`src/rtl/regfile_write_arbiter.sv`:
```
// regfile_write_arbiter: round-robin sharing of the single register-file write port; REGFILE_ARB_STATS_EN builds grant/XZR-drop counters
module regfile_write_arbiter #(
  parameter int NREQ   = 2,
  parameter int ADDR_W = 5,
  parameter int DATA_W = 64
) (
  input  logic                     clk,
  input  logic                     reset,
  input  logic                     stall,
  input  logic [NREQ-1:0]          req_valid,
  output logic [NREQ-1:0]          req_ready,
  input  logic [NREQ*ADDR_W-1:0]   req_reg,
  input  logic [NREQ*DATA_W-1:0]   req_data,
  output logic                     RegWrite,
  output logic [ADDR_W-1:0]        WriteRegister,
  output logic [DATA_W-1:0]        WriteData,
  output logic [NREQ*16-1:0]       grant_count,
  output logic [15:0]              xzr_drop_count
);
  localparam int PW = $clog2(NREQ);
  localparam logic [ADDR_W-1:0] XZR = ADDR_W'(31);
  logic [PW-1:0] ptr_q, ptr_d, win;
  logic [PW:0] s;
  logic found, xfer, xzr;
  logic [ADDR_W-1:0] sel_reg, wr_q, wr_d;
  logic [DATA_W-1:0] sel_data, wd_q, wd_d;
  logic rw_q, rw_d;
  // first valid requester scanning from ptr with wraparound
  always_comb begin
    found = 1'b0;
    win = '0;
    s = '0;
    for (int k = 0; k < NREQ; k++) begin
      s = {1'b0, ptr_q} + (PW+1)'(k);
      if (s >= (PW+1)'(NREQ)) s = s - (PW+1)'(NREQ);
      if (!found && req_valid[s[PW-1:0]]) begin
        found = 1'b1;
        win = s[PW-1:0];
      end
    end
  end
  assign xfer      = found & ~stall & ~reset;
  assign req_ready = xfer ? NREQ'(1) << win : '0;
  assign sel_reg   = req_reg[win*ADDR_W +: ADDR_W];
  assign sel_data  = req_data[win*DATA_W +: DATA_W];
  assign xzr       = sel_reg == XZR;
  assign ptr_d     = xfer ? (win == PW'(NREQ-1) ? '0 : win + 1'b1) : ptr_q;
  assign rw_d      = xfer & ~xzr;
  assign wr_d      = xfer ? sel_reg : wr_q;
  assign wd_d      = xfer ? sel_data : wd_q;
  // pointer and registered write port
  always_ff @(posedge clk) begin
    if (reset) begin
      ptr_q <= '0;
      rw_q  <= 1'b0;
      wr_q  <= '0;
      wd_q  <= '0;
    end else begin
      ptr_q <= ptr_d;
      rw_q  <= rw_d;
      wr_q  <= wr_d;
      wd_q  <= wd_d;
    end
  end
  assign RegWrite      = rw_q;
  assign WriteRegister = wr_q;
  assign WriteData     = wd_q;
`ifdef REGFILE_ARB_STATS_EN
  logic [15:0] gc_q [NREQ];
  logic [15:0] xc_q;
  // saturating per-requester grant counters and XZR drop counter
  always_ff @(posedge clk) begin
    if (reset) begin
      for (int i = 0; i < NREQ; i++) gc_q[i] <= '0;
      xc_q <= '0;
    end else begin
      for (int i = 0; i < NREQ; i++)
        if (xfer && win == PW'(i) && gc_q[i] != 16'hFFFF) gc_q[i] <= gc_q[i] + 16'd1;
      if (xfer && xzr && xc_q != 16'hFFFF) xc_q <= xc_q + 16'd1;
    end
  end
  // flatten counters onto the packed port
  always_comb begin
    for (int i = 0; i < NREQ; i++) grant_count[i*16 +: 16] = gc_q[i];
  end
  assign xzr_drop_count = xc_q;
`else
  assign grant_count    = '0;
  assign xzr_drop_count = '0;
`endif
endmodule
```
`config.mk`:
```
export PLATFORM = ihp-sg13g2
export DESIGN_NAME = regfile_write_arbiter
export DESIGN_NICKNAME = d
export VERILOG_FILES = /design/src/rtl/regfile_write_arbiter.sv
export SDC_FILE = /design/constraint.sdc
export NUM_CORES = 1
export LEC_CHECK = 0
export BUFFER_PORTS_ARGS = -buffer_cell sg13g2_buf_4
export CAP_MARGIN = 5
export CORE_ASPECT_RATIO = 0.8
export CORE_UTILIZATION = 30
export DETAILED_ROUTE_END_ITERATION = 8
export PLACE_DENSITY_LB_ADDON = 0.15
export SYNTH_ARGS = -nofsm -noshare
export SYNTH_HDL_FRONTEND = slang
export SYNTH_SLANG_ARGS = --single-unit
```
`constraint.sdc`:
```
create_clock -name clk -period 2.4 [get_ports clk]
set_clock_uncertainty 0.05 [all_clocks]
set_input_delay 0.6 -clock clk [delete_from_list [all_inputs] [get_ports clk]]
set_output_delay 0.6 -clock clk [all_outputs]
set_load 0.02 [all_outputs]
```
==> results of run 1 <==
critical path, cell delays in order:
cell,delay (ns)
buf_4,0.07
buf_1,0.15
nand2_1,0.20
nor2_1,0.11
buf_4,0.13
metrics by stage:
step	instance area, µm²	hold slack [ns]	std cells	util (%)	total power [mW]
after floorplan	7820	0.236	499	-	1.96
after global placement	10100	0.245	684	45.1	2.16
after detailed placement	10100	0.246	684	45.1	2.17
after CTS	10900	0.254	710	48.7	3.62
after global routing	10900	0.276	710	48.7	3.72
final	10900	0.247	710	48.7	3.58
registers in the layout (all words and copies together) (netlist names):
| signal | flops |
|---|---|
| ptr_q | 1 |
| WriteData | 64 |
| RegWrite | 1 |
| WriteRegister | 5 |
where the power goes:
group / total [mW] / internal, mW / switching, mW
logic: 0.439 / 0.225 / 0.214
registers: 1.72 / 1.69 / 0.0265
clock network: 1.43 / 1.01 / 0.418
final cells by class:
class                   count  area, µm²
repair buffers            263       3470
tie cells                 119        864
clock buffers              17        749
inverters                   1       5.44
clock inverters             9       49.0
fillers                  1303      11500
flip-flops and latches     71       3480
multi-input cells         230       2330
cell families after synthesis:
logic type / share of synthesized area (%)
flip-flops: 49.9
AO/OA/AOI/OAI: 20.0
other: 0.208
buffers and inverters: 16.6
multiplexers: 0.260
AND/OR/NAND/NOR: 13.0
worst paths after layout:
check                        start                to  slack [ns]  cells after the start
setup reg to reg             ptr_q     WriteData[53]        1.13                      6
hold reg to reg   WriteRegister[4]  WriteRegister[4]        0.25                      2
setup / recovery      req_valid[1]      req_ready[1]        0.49                      5
hold / removal    WriteRegister[4]  WriteRegister[4]        0.25                      2
cells in the final DEF (no fill, tap or decap), types with 2 or more instances in the layout:
cell type | Yosys | layout
buf_4 | 0 | 214
buf_16 | 11 | 16
tiehi | 1 | 71
inv_1 | 1 | 10
buf_2 | 1 | 7
nand2_2 | 50 | 50
a22oi_1 | 64 | 64
dfrbpq_1 | 71 | 71
nand4_1 | 2 | 2
o21ai_1 | 5 | 5
nand2b_1 | 2 | 2
nand3b_1 | 6 | 6
and3_1 | 4 | 4
or2_1 | 2 | 2
nand2_1 | 16 | 16
buf_1 | 56 | 42
a21oi_1 | 71 | 71
tielo | 1 | 48
per-layer routing:
layer   track usage, %  up-vias  wire length [µm]
Metal1               -     1895                 -
Metal2            18.2     1550             10800
Metal3            13.5       18              9590
Metal4               0        0                89
Metal5               0        -                 0
==> reports/qor.yml, run 1 <==
placement:
  portBuffers: 214
  globalplace.congestion: 0.573
  hpwl_mm: 17.5
  pre_cts_ws_ns: 0.482
clocking:
  cts_root_buf: "buf_8"
  post-cts-setup-buffer-count: 0
  cts_tree: "built"
  cts_resized: 0
  cts_buffer_depth: 2
  ctsHoldBuffers: 0
  clock_sinks: 71
  clk_transition_reported_paths_ns: 0.03
  htreeDepth: 4
  cts_buffers: 17
  clk_latency_ns: 0.29
power:
  p_leak_nw: 813
  vdd_drop_max_mv: 3.82
  power_density_mw_per_mm2: 327
worst_setup_path:
  cp-start-kind: "input port"
  cp-end-kind: "primary output"
  required_ns: 1.75
  worstSetupPathType: "in -> out"
  crit_fanout: 8
  cp.arrival_ns: 1.26
synthesis:
  synth_cells: 382
  synth_area_per_cell_um2: 18.3
  yosysTopAreaCell: "dfrbpq_1"
  synth.distinct_cells: 26
  synth_flop_cell: "dfrbpq_1"
  ys_seq_area_share_pct: 49.9
  ys_ff_latch: 71
  synth.area.top_cells: "dfrbpq_1 50%, a22oi_1 10%, a21oi_1 9.2%"
  synthTopCellsByCount: "71 x a21oi_1, 71 x dfrbpq_1, 64 x a22oi_1"
  ys_warn_count: 1
  synth_top_area_share_pct: 49.9
  syn-cell-area_mm2: 0.00697
floorplanning:
  core_region_area_mm2: 0.0225
  tap-cell-count: 0
  chipWidth_um: 205
  ioPinCount: 263
  start_util_pct: 31.0
  dieArea_mm2: 0.0352
  die_h_um: 171
  placementRows: 35
detailed_routing:
  routed_via_density: 4.88
  ant_nets: 0
  drc: 0
  via_count: 3463
  drt_first_pass_iters: 5
  drt-total-wl_mm: 20.5
  routedWlPerCell_um: 28.8
  first_iter_violations: 118
final_layout:
  num_antenna_cells: 0
  area_growth_pct: 56.9
  layout-drive-gt1-share_pct: 41.0
  finalNetCount: 846
global_route:
  grt_pass1_wl_mm: 30.1
  grt_pass1_vias: 4080
  antenna_found_initial: 0
  grt_overflow: 0
  grt_max_degree: 17
  grt_usage_pct: 7.81
timing:
  worst_pin_slew_ns: 0.283
  slew_viol_final: 0
  fin_ws_ns: 0.489
  hold_viol: 0
  layout_min_cycle_time_ns: 1.91
  setup_tns_ns: 0
  max_freq_mhz: 523
  slew_headroom_pct: 88.7
  finalCritPeriodShare_pct: 79.6
  drv_fanout: 1
  grt_setup_unrepaired: "no"
  setup_viol: 0
run_status:
  violations: "max-fanout violations"
  outcome: "finished, violations left"
run:
  maxCapViolations: 0
min_path:
  hold_class: "reg -> reg"
(Power assumes the default switching activity.)
==> inputs of run 2 (changes only) <==
- clock period: 2.4 -> 1.5 ns (I/O delays scaled with it)
==> run 2 against run 1 <==
Register-to-register slack got worse by 0.84 ns. Critical path type is now reg -> out. The flow still finishes with violations (max-fanout violations). Cell area increased by 1.5%. Power up 61%. First-iteration DRC count increased by 4.2%. Critical endpoint unchanged. Combinational power up 64%. Core utilization increased by 0.74 points. Clock-buffer cell count unchanged. Non-clock buffer count up 6. Hold slack worse by 0.057 ns. Wire length is 0.46% higher. Flip-flop and latch count unchanged.
==> reports/qor.yml, run 2 (synthesis results as in run 1) <==
detailed_routing:
  drc: 0  # unchanged
  routed_via_density: 4.90  # +0.51%
  ant_nets: 0  # unchanged
  routedWlPerCell_um: 28.7  # -0.38%
  drt-total-wl_mm: 20.6  # +0.46%
  drt_first_pass_iters: 4  # -1
  first_iter_violations: 123  # +4.2%
  via_count: 3510  # +1.4%
run_status:
  outcome: "finished, violations left"
  violations: "max-fanout violations"
final_layout:
  area_growth_pct: 59.3
  final_cell_mix: "217 x buf_4, 71 x dfrbpq_1, 71 x tiehi, 71 x a21oi_1, 64 x a22oi_1"
  fin_cells: 716  # +0.85%
  largest_register_ffs: 64  # unchanged
  num_antenna_cells: 0  # unchanged
  finalNetCount: 852  # +0.71%
  fill_cells: 1343  # +3.1%
  final_common_cell: "buf_4"
  layout-drive-gt1-share_pct: 42.2  # +1.2 points
timing:
  setup_tns_ns: 0  # unchanged
  drv_fanout: 1  # unchanged
  hold_viol: 0  # unchanged
  slew_headroom_pct: 92.4  # +3.7 points
  setup_viol: 0  # unchanged
  max_freq_mhz: 735
  grt_setup_unrepaired: "no"
  slew_viol_final: 0  # unchanged
  layout_min_cycle_time_ns: 1.36
  worst_pin_slew_ns: 0.190  # -0.0935 ns
  finalCritPeriodShare_pct: 90.7
power:
  p_leak_nw: 796  # -2.1%
  vdd_drop_max_mv: 9.17  # +140%
  power_density_mw_per_mm2: 518  # +58%
floorplanning:
  start_util_pct: 31.0  # unchanged
  die_h_um: 171  # unchanged
  tap-cell-count: 0  # unchanged
  core_region_area_mm2: 0.0225  # unchanged
  placementRows: 35  # unchanged
  chipWidth_um: 205  # unchanged
  ioPinCount: 263  # unchanged
  dieArea_mm2: 0.0352  # unchanged
clocking:
  post-cts-setup-buffer-count: 0  # unchanged
  clock_sinks: 71  # unchanged
  ctsHoldBuffers: 0  # unchanged
  cts_root_buf: "buf_8"
  clk_transition_reported_paths_ns: 0.03  # about the same
  htreeDepth: 4  # unchanged
  cts_buffer_depth: 2  # unchanged
  cts_resized: 0  # unchanged
  cts_tree: "built"
  clk_latency_ns: 0.29  # about the same
  cts_buffers: 17  # unchanged
global_route:
  grt_max_degree: 17  # unchanged
  grt_pass1_vias: 4058  # -0.54%
  grt_pass1_wl_mm: 30.2  # +0.45%
  gr-usage-metal2_pct: 19.4  # +1.2 points
  antenna_found_initial: 0  # unchanged
  metal3_usage_pct: 12.7  # -0.80 points
  grt_overflow: 0  # unchanged
  grt_usage_pct: 7.85  # +0.042 points
  metal4_usage_pct: 0.0645  # +0.065 points
  grt.busiest_layer: "Metal2"
worst_setup_path:
  worstReg2RegStart: "ptr_q"
  cp-start-kind: "register"
  crit_fanout: 8  # unchanged
  critPathLaunch: "ptr_q"
  worstSetupPathType: "reg -> out"
  cp-end-kind: "primary output"
  cp.arrival_ns: 0.93  # -0.33 ns
  required_ns: 1.07  # -0.68 ns
  reg2reg_slack_ns: 0.29  # -0.84 ns
placement:
  globalplace.congestion: 0.592  # +3.5%
  dpl.cell_count: 690  # +0.88%
  hpwl_mm: 17.6  # +0.42%
  portBuffers: 214  # unchanged
min_path:
  hold_class: "in -> reg"
  min_from: "reset"
run:
  maxCapViolations: 0  # unchanged
==> run 2: changes by cell type in the layout (fill, tap and decap cells not counted), sizes merged <==
| cell | change |
|---|---|
| buf | +6 |
==> run 2: path summary, 6_finish.rpt <==
| path | cells after the start | to |
|---|---|---|
| worst max-delay path | 4 | req_ready[1] |
| worst min-delay path | 2 | WriteData[28] |
| worst max register to register | 7 | WriteData[4] |
| worst min register to register | 2 | WriteRegister[3] |
==> run 2: per-layer routing <==
metal	vias up	routed length (µm)	part of all wire [%]
Metal2	1579	11200	55
Metal3	26	9180	45
Metal4	2	170	0.83
Metal5	-	2	0.0097
Metal1	1903	-	-
==> run 2: cell type report <==
| type | count | area [µm²] | area share [%] |
|---|---|---|---|
| Timing Repair Buffer | 269 | 3640 | 32.8 |
| Sequential cell | 71 | 3480 | 31.3 |
| Clock inverter | 9 | 49.0 | 0.441 |
| Inverter | 1 | 5.44 | 0.0490 |
| Multi-Input combinational cell | 230 | 2330 | 20.9 |
| Clock buffer | 17 | 749 | 6.74 |
| Tie cell | 119 | 864 | 7.77 |
==> run 2: through the flow <==
stage	area, µm²	worst slack, ns	total power [mW]	util [%]	hold WS (ns)
final	11100	0.140	5.76	49.4	0.190
after global routing	11100	0.0736	5.96	49.4	0.164
after CTS	11100	0.135	5.81	49.4	0.173
after detailed placement	10300	0.0350	3.48	45.9	0.241
after global placement	10300	0.138	3.47	45.8	0.244
after floorplan	7820	0.263	3.14	-	0.236
==> run 2: where the power goes <==
part | total (mW) | switching, mW | internal, mW
Sequential | 2.74 | 0.0416 | 2.70
Combinational | 0.722 | 0.346 | 0.376
Clock | 2.29 | 0.680 | 1.61
==> run 2: critical path, stage by stage, from the launching register on <==
cell,delay (ns)
dfrbpq_1,0.19
nand2b_2,0.13
nand2_1,0.08
nor2_1,0.11
buf_4,0.14
==> inputs of run 3 (changes only) <==
- ABC_AREA: default -> 1
==> run 3 against run 2 <==
The flow still finishes with violations (max-fanout violations). Synthesized area down 10%. Hold slack got worse by 0.011 ns. Flip-flop and latch count unchanged. Register-to-register slack worse by 0.05 ns. Global-route usage grew 0.11 points. Critical path type unchanged. Critical endpoint unchanged. Fmax shrank 3.1%. Power decreased by 2.1%. Clock power is essentially flat. Cell count is 0.42% higher. Core utilization increased by 4.5 points. Largest cell class unchanged. Non-clock buffer count shrank 6. Synthesized cell count is 2.1% higher.
==> reports/qor.yml, run 3 <==
run_status:
  outcome: "finished, violations left"
  violations: "max-fanout violations"
final_layout:
  post-route-cell-area_mm2: 0.0108  # -2.7%
  area_growth_pct: 72.7
  final_cell_mix: "215 x buf_4, 73 x nand2_1, 71 x dfrbpq_1, 71 x tiehi, 66 x a21oi_1"
  layout-drive-gt1-share_pct: 34.5  # -7.7 points
  final_common_cell: "buf_4"
  num_antenna_cells: 0  # unchanged
  finalNetCount: 855  # +0.35%
  fill_cells: 1150  # -14%
  largest_register_ffs: 64  # unchanged
worst_setup_path:
  r2r_cells: 8  # +1
  required_ns: 1.07  # about the same
  worstReg2RegEnd: "WriteData[62]"
  crit_fanout: 5  # -3
  worstSetupPathType: "reg -> out"
  cp-end-kind: "primary output"
  cp.arrival_ns: 0.98  # +0.05 ns
  cp-start-kind: "register"
  crit_path_end: "req_ready[1]"
  worstReg2RegStart: "ptr_q"
  cp_slowest_cell: "dfrbpq_1"
  max_stage_delay_ns: 0.19  # about the same
  worstPathCellList: "inv_1, nand2_1, nand2_2, nor2_2, buf_4"
  reg2reg_slack_ns: 0.24  # -0.05 ns
  critPathLaunch: "ptr_q"
synthesis:
  ys_ff_latch: 71  # unchanged
  syn-cell-area_mm2: 0.00626  # -10%
  synth.distinct_cells: 18  # -31%
  synth.mux.area_fraction_pct: 0  # -0.26 points
  synth_area_per_cell_um2: 16.1  # -12%
  synth_cells: 390  # +2.1%
  yosys.area_share.simple_pct: 11.7  # -1.4 points
  synth-compound-area-share_pct: 21.4  # +1.4 points
  ys_seq_area_share_pct: 55.6  # +5.7 points
  synth_top_area_share_pct: 55.6  # +5.7 points
  yosysTopAreaCell: "dfrbpq_1"
  synth_flop_cell: "dfrbpq_1"
  synth_comb_area_leader: "compound AO/OA/AOI/OAI gates"
  ys_warn_count: 1  # unchanged
  synth_most_common_cell: "nand2_1"
  synth.area.top_cells: "dfrbpq_1 56%, a22oi_1 11%, a21oi_1 9.6%"
  synthTopCellsByCount: "73 x nand2_1, 71 x dfrbpq_1, 66 x a21oi_1"
  synth_xor_area_share_pct: 0  # unchanged
floorplanning:
  placementRows: 33  # -5.7%
  chipWidth_um: 197  # -4.4%
  tap-cell-count: 0  # unchanged
  core_region_area_mm2: 0.0201  # -11%
  ioPinCount: 263  # unchanged
  dieArea_mm2: 0.0323  # -8.3%
  start_util_pct: 31.2  # +0.19 points
  die_h_um: 164  # -4.2%
timing:
  hold_viol: 0  # unchanged
  whs_ns: 0.179  # -0.0112 ns
  drv_fanout: 1  # unchanged
  setup_viol: 0  # unchanged
  grt_setup_unrepaired: "no"
  slew_headroom_pct: 92.2  # -0.24 points
  slew_viol_final: 0  # unchanged
  worst_pin_slew_ns: 0.196  # +0.00593 ns
  max_freq_mhz: 713  # -3.1%
  setup_tns_ns: 0  # unchanged
  layout_min_cycle_time_ns: 1.40  # +0.0430 ns
  finalCritPeriodShare_pct: 93.5  # +2.9 points
placement:
  hpwl_mm: 16.6  # -5.8%
  place_area_mm2: 0.0100  # -3.0%
  globalplace.congestion: 0.572  # -3.4%
  portBuffers: 214  # unchanged
power:
  p_leak_nw: 665  # -17%
  vdd_drop_max_mv: 4.29  # -53%
  total_power_mw: 5.64  # -2.1%
  power_density_mw_per_mm2: 522  # +0.64%
clocking:
  cts_buffer_depth: 2  # unchanged
  cts_root_buf: "buf_8"
  clock_sinks: 71  # unchanged
  ctsHoldBuffers: 0  # unchanged
  clk_transition_reported_paths_ns: 0.03  # about the same
  cts_buffers: 17  # unchanged
  htreeDepth: 4  # unchanged
  clk_latency_ns: 0.29  # about the same
  cts_tree: "built"
  cts_resized: 0  # unchanged
global_route:
  grt_pass1_vias: 3866  # -4.7%
  antenna_found_initial: 0  # unchanged
  grt_usage_pct: 7.97  # +0.11 points
  grt_overflow: 0  # unchanged
  grt_pass1_wl_mm: 28.2  # -6.6%
  grt_max_degree: 17  # unchanged
detailed_routing:
  routed_via_density: 4.96  # +1.2%
  drc: 0  # unchanged
  routedWlPerCell_um: 27.1  # -5.8%
  drt-total-wl_mm: 19.5  # -5.4%
  drt_first_pass_iters: 4  # unchanged
  ant_nets: 0  # unchanged
  via_count: 3567  # +1.6%
  first_iter_violations: 145  # +18%
min_path:
  hold_class: "in -> reg"
run:
  maxCapViolations: 0  # unchanged
[run 3: cell count changes after synthesis, sizes merged, moves of 4 or more]
cell / before / now
nor2: 2 / 6
inv: 1 / 10
a21oi: 71 / 66
nand3: 0 / 7
and3: 5 / 0
nand3b: 6 / 0
nand2: 66 / 75
[run 3: worst min-delay path by stage]
stage | cells after the start | startpoint | endpoint
6_report | 2 | reset | WriteData[6]
5_1_grt | 2 | reset | WriteData[6]
4_1_cts | 2 | reset | WriteData[6]
3_5_place_dp | 2 | WriteRegister[4] | WriteRegister[4]
3_3_place_gp | 2 | WriteRegister[4] | WriteRegister[4]
2_1_floorplan | 2 | ptr_q | ptr_q
[run 3: cell type report]
type | instances | area, µm² | share of cell area, %
Sequential cell | 71 | 3480 | 32.2
Clock inverter | 9 | 49.0 | 0.453
Timing Repair Buffer | 263 | 3550 | 32.8
Multi-Input combinational cell | 230 | 2070 | 19.2
Tie cell | 119 | 864 | 7.99
Clock buffer | 17 | 749 | 6.93
Inverter | 10 | 54.4 | 0.503
[run 3: per-layer routing]
layer	routed length, µm	vias up	track usage, %	part of all wire, %
Metal5	0	-	0	0
Metal4	394	0	0	2.0
Metal3	7980	53	12.1	41
Metal2	11100	1612	20.9	57
Metal1	-	1902	-	-
[run 3: metrics by stage]
| step | cells | utilization [%] | setup WS [ns] |
|---|---|---|---|
| after global placement | 691 | 49.9 | 0.0463 |
| after floorplan | 507 | - | 0.294 |
| after detailed placement | 691 | 49.9 | -0.0208 |
| final | 719 | 53.9 | 0.0970 |
| after CTS | 717 | 53.8 | 0.0156 |
| after global routing | 719 | 53.9 | 0.00247 |
[run 3: power breakdown]
| part | internal [mW] | switching [mW] |
|---|---|---|
| Clock | 1.61 | 0.662 |
| Combinational | 0.336 | 0.308 |
| Sequential | 2.69 | 0.0350 |
| Total | 4.63 | 1.01 |
[run 3: timing repair]
| action | CTS | global route |
|---|---|---|
| setup buffers | 0 | 2 |
| hold endpoints to repair | 0 | 0 |
| endpoints found under the setup margin | 0 | 1 |
[run 3: cells by family (layout without fill, tap and decap cells)]
logic type	count (synthesis)	after routing
AND/OR/NAND/NOR	95	95
AO/OA/AOI/OAI	135	135
other	2	119
flip-flops	71	71
buffers and inverters	87	299
[run 3: critical path: cells and delay by family (launching register included)]
kind	cells	cell delay [ns]
flip-flops	1	0.19
buffers and inverters	2	0.19
AND/OR/NAND/NOR	3	0.30
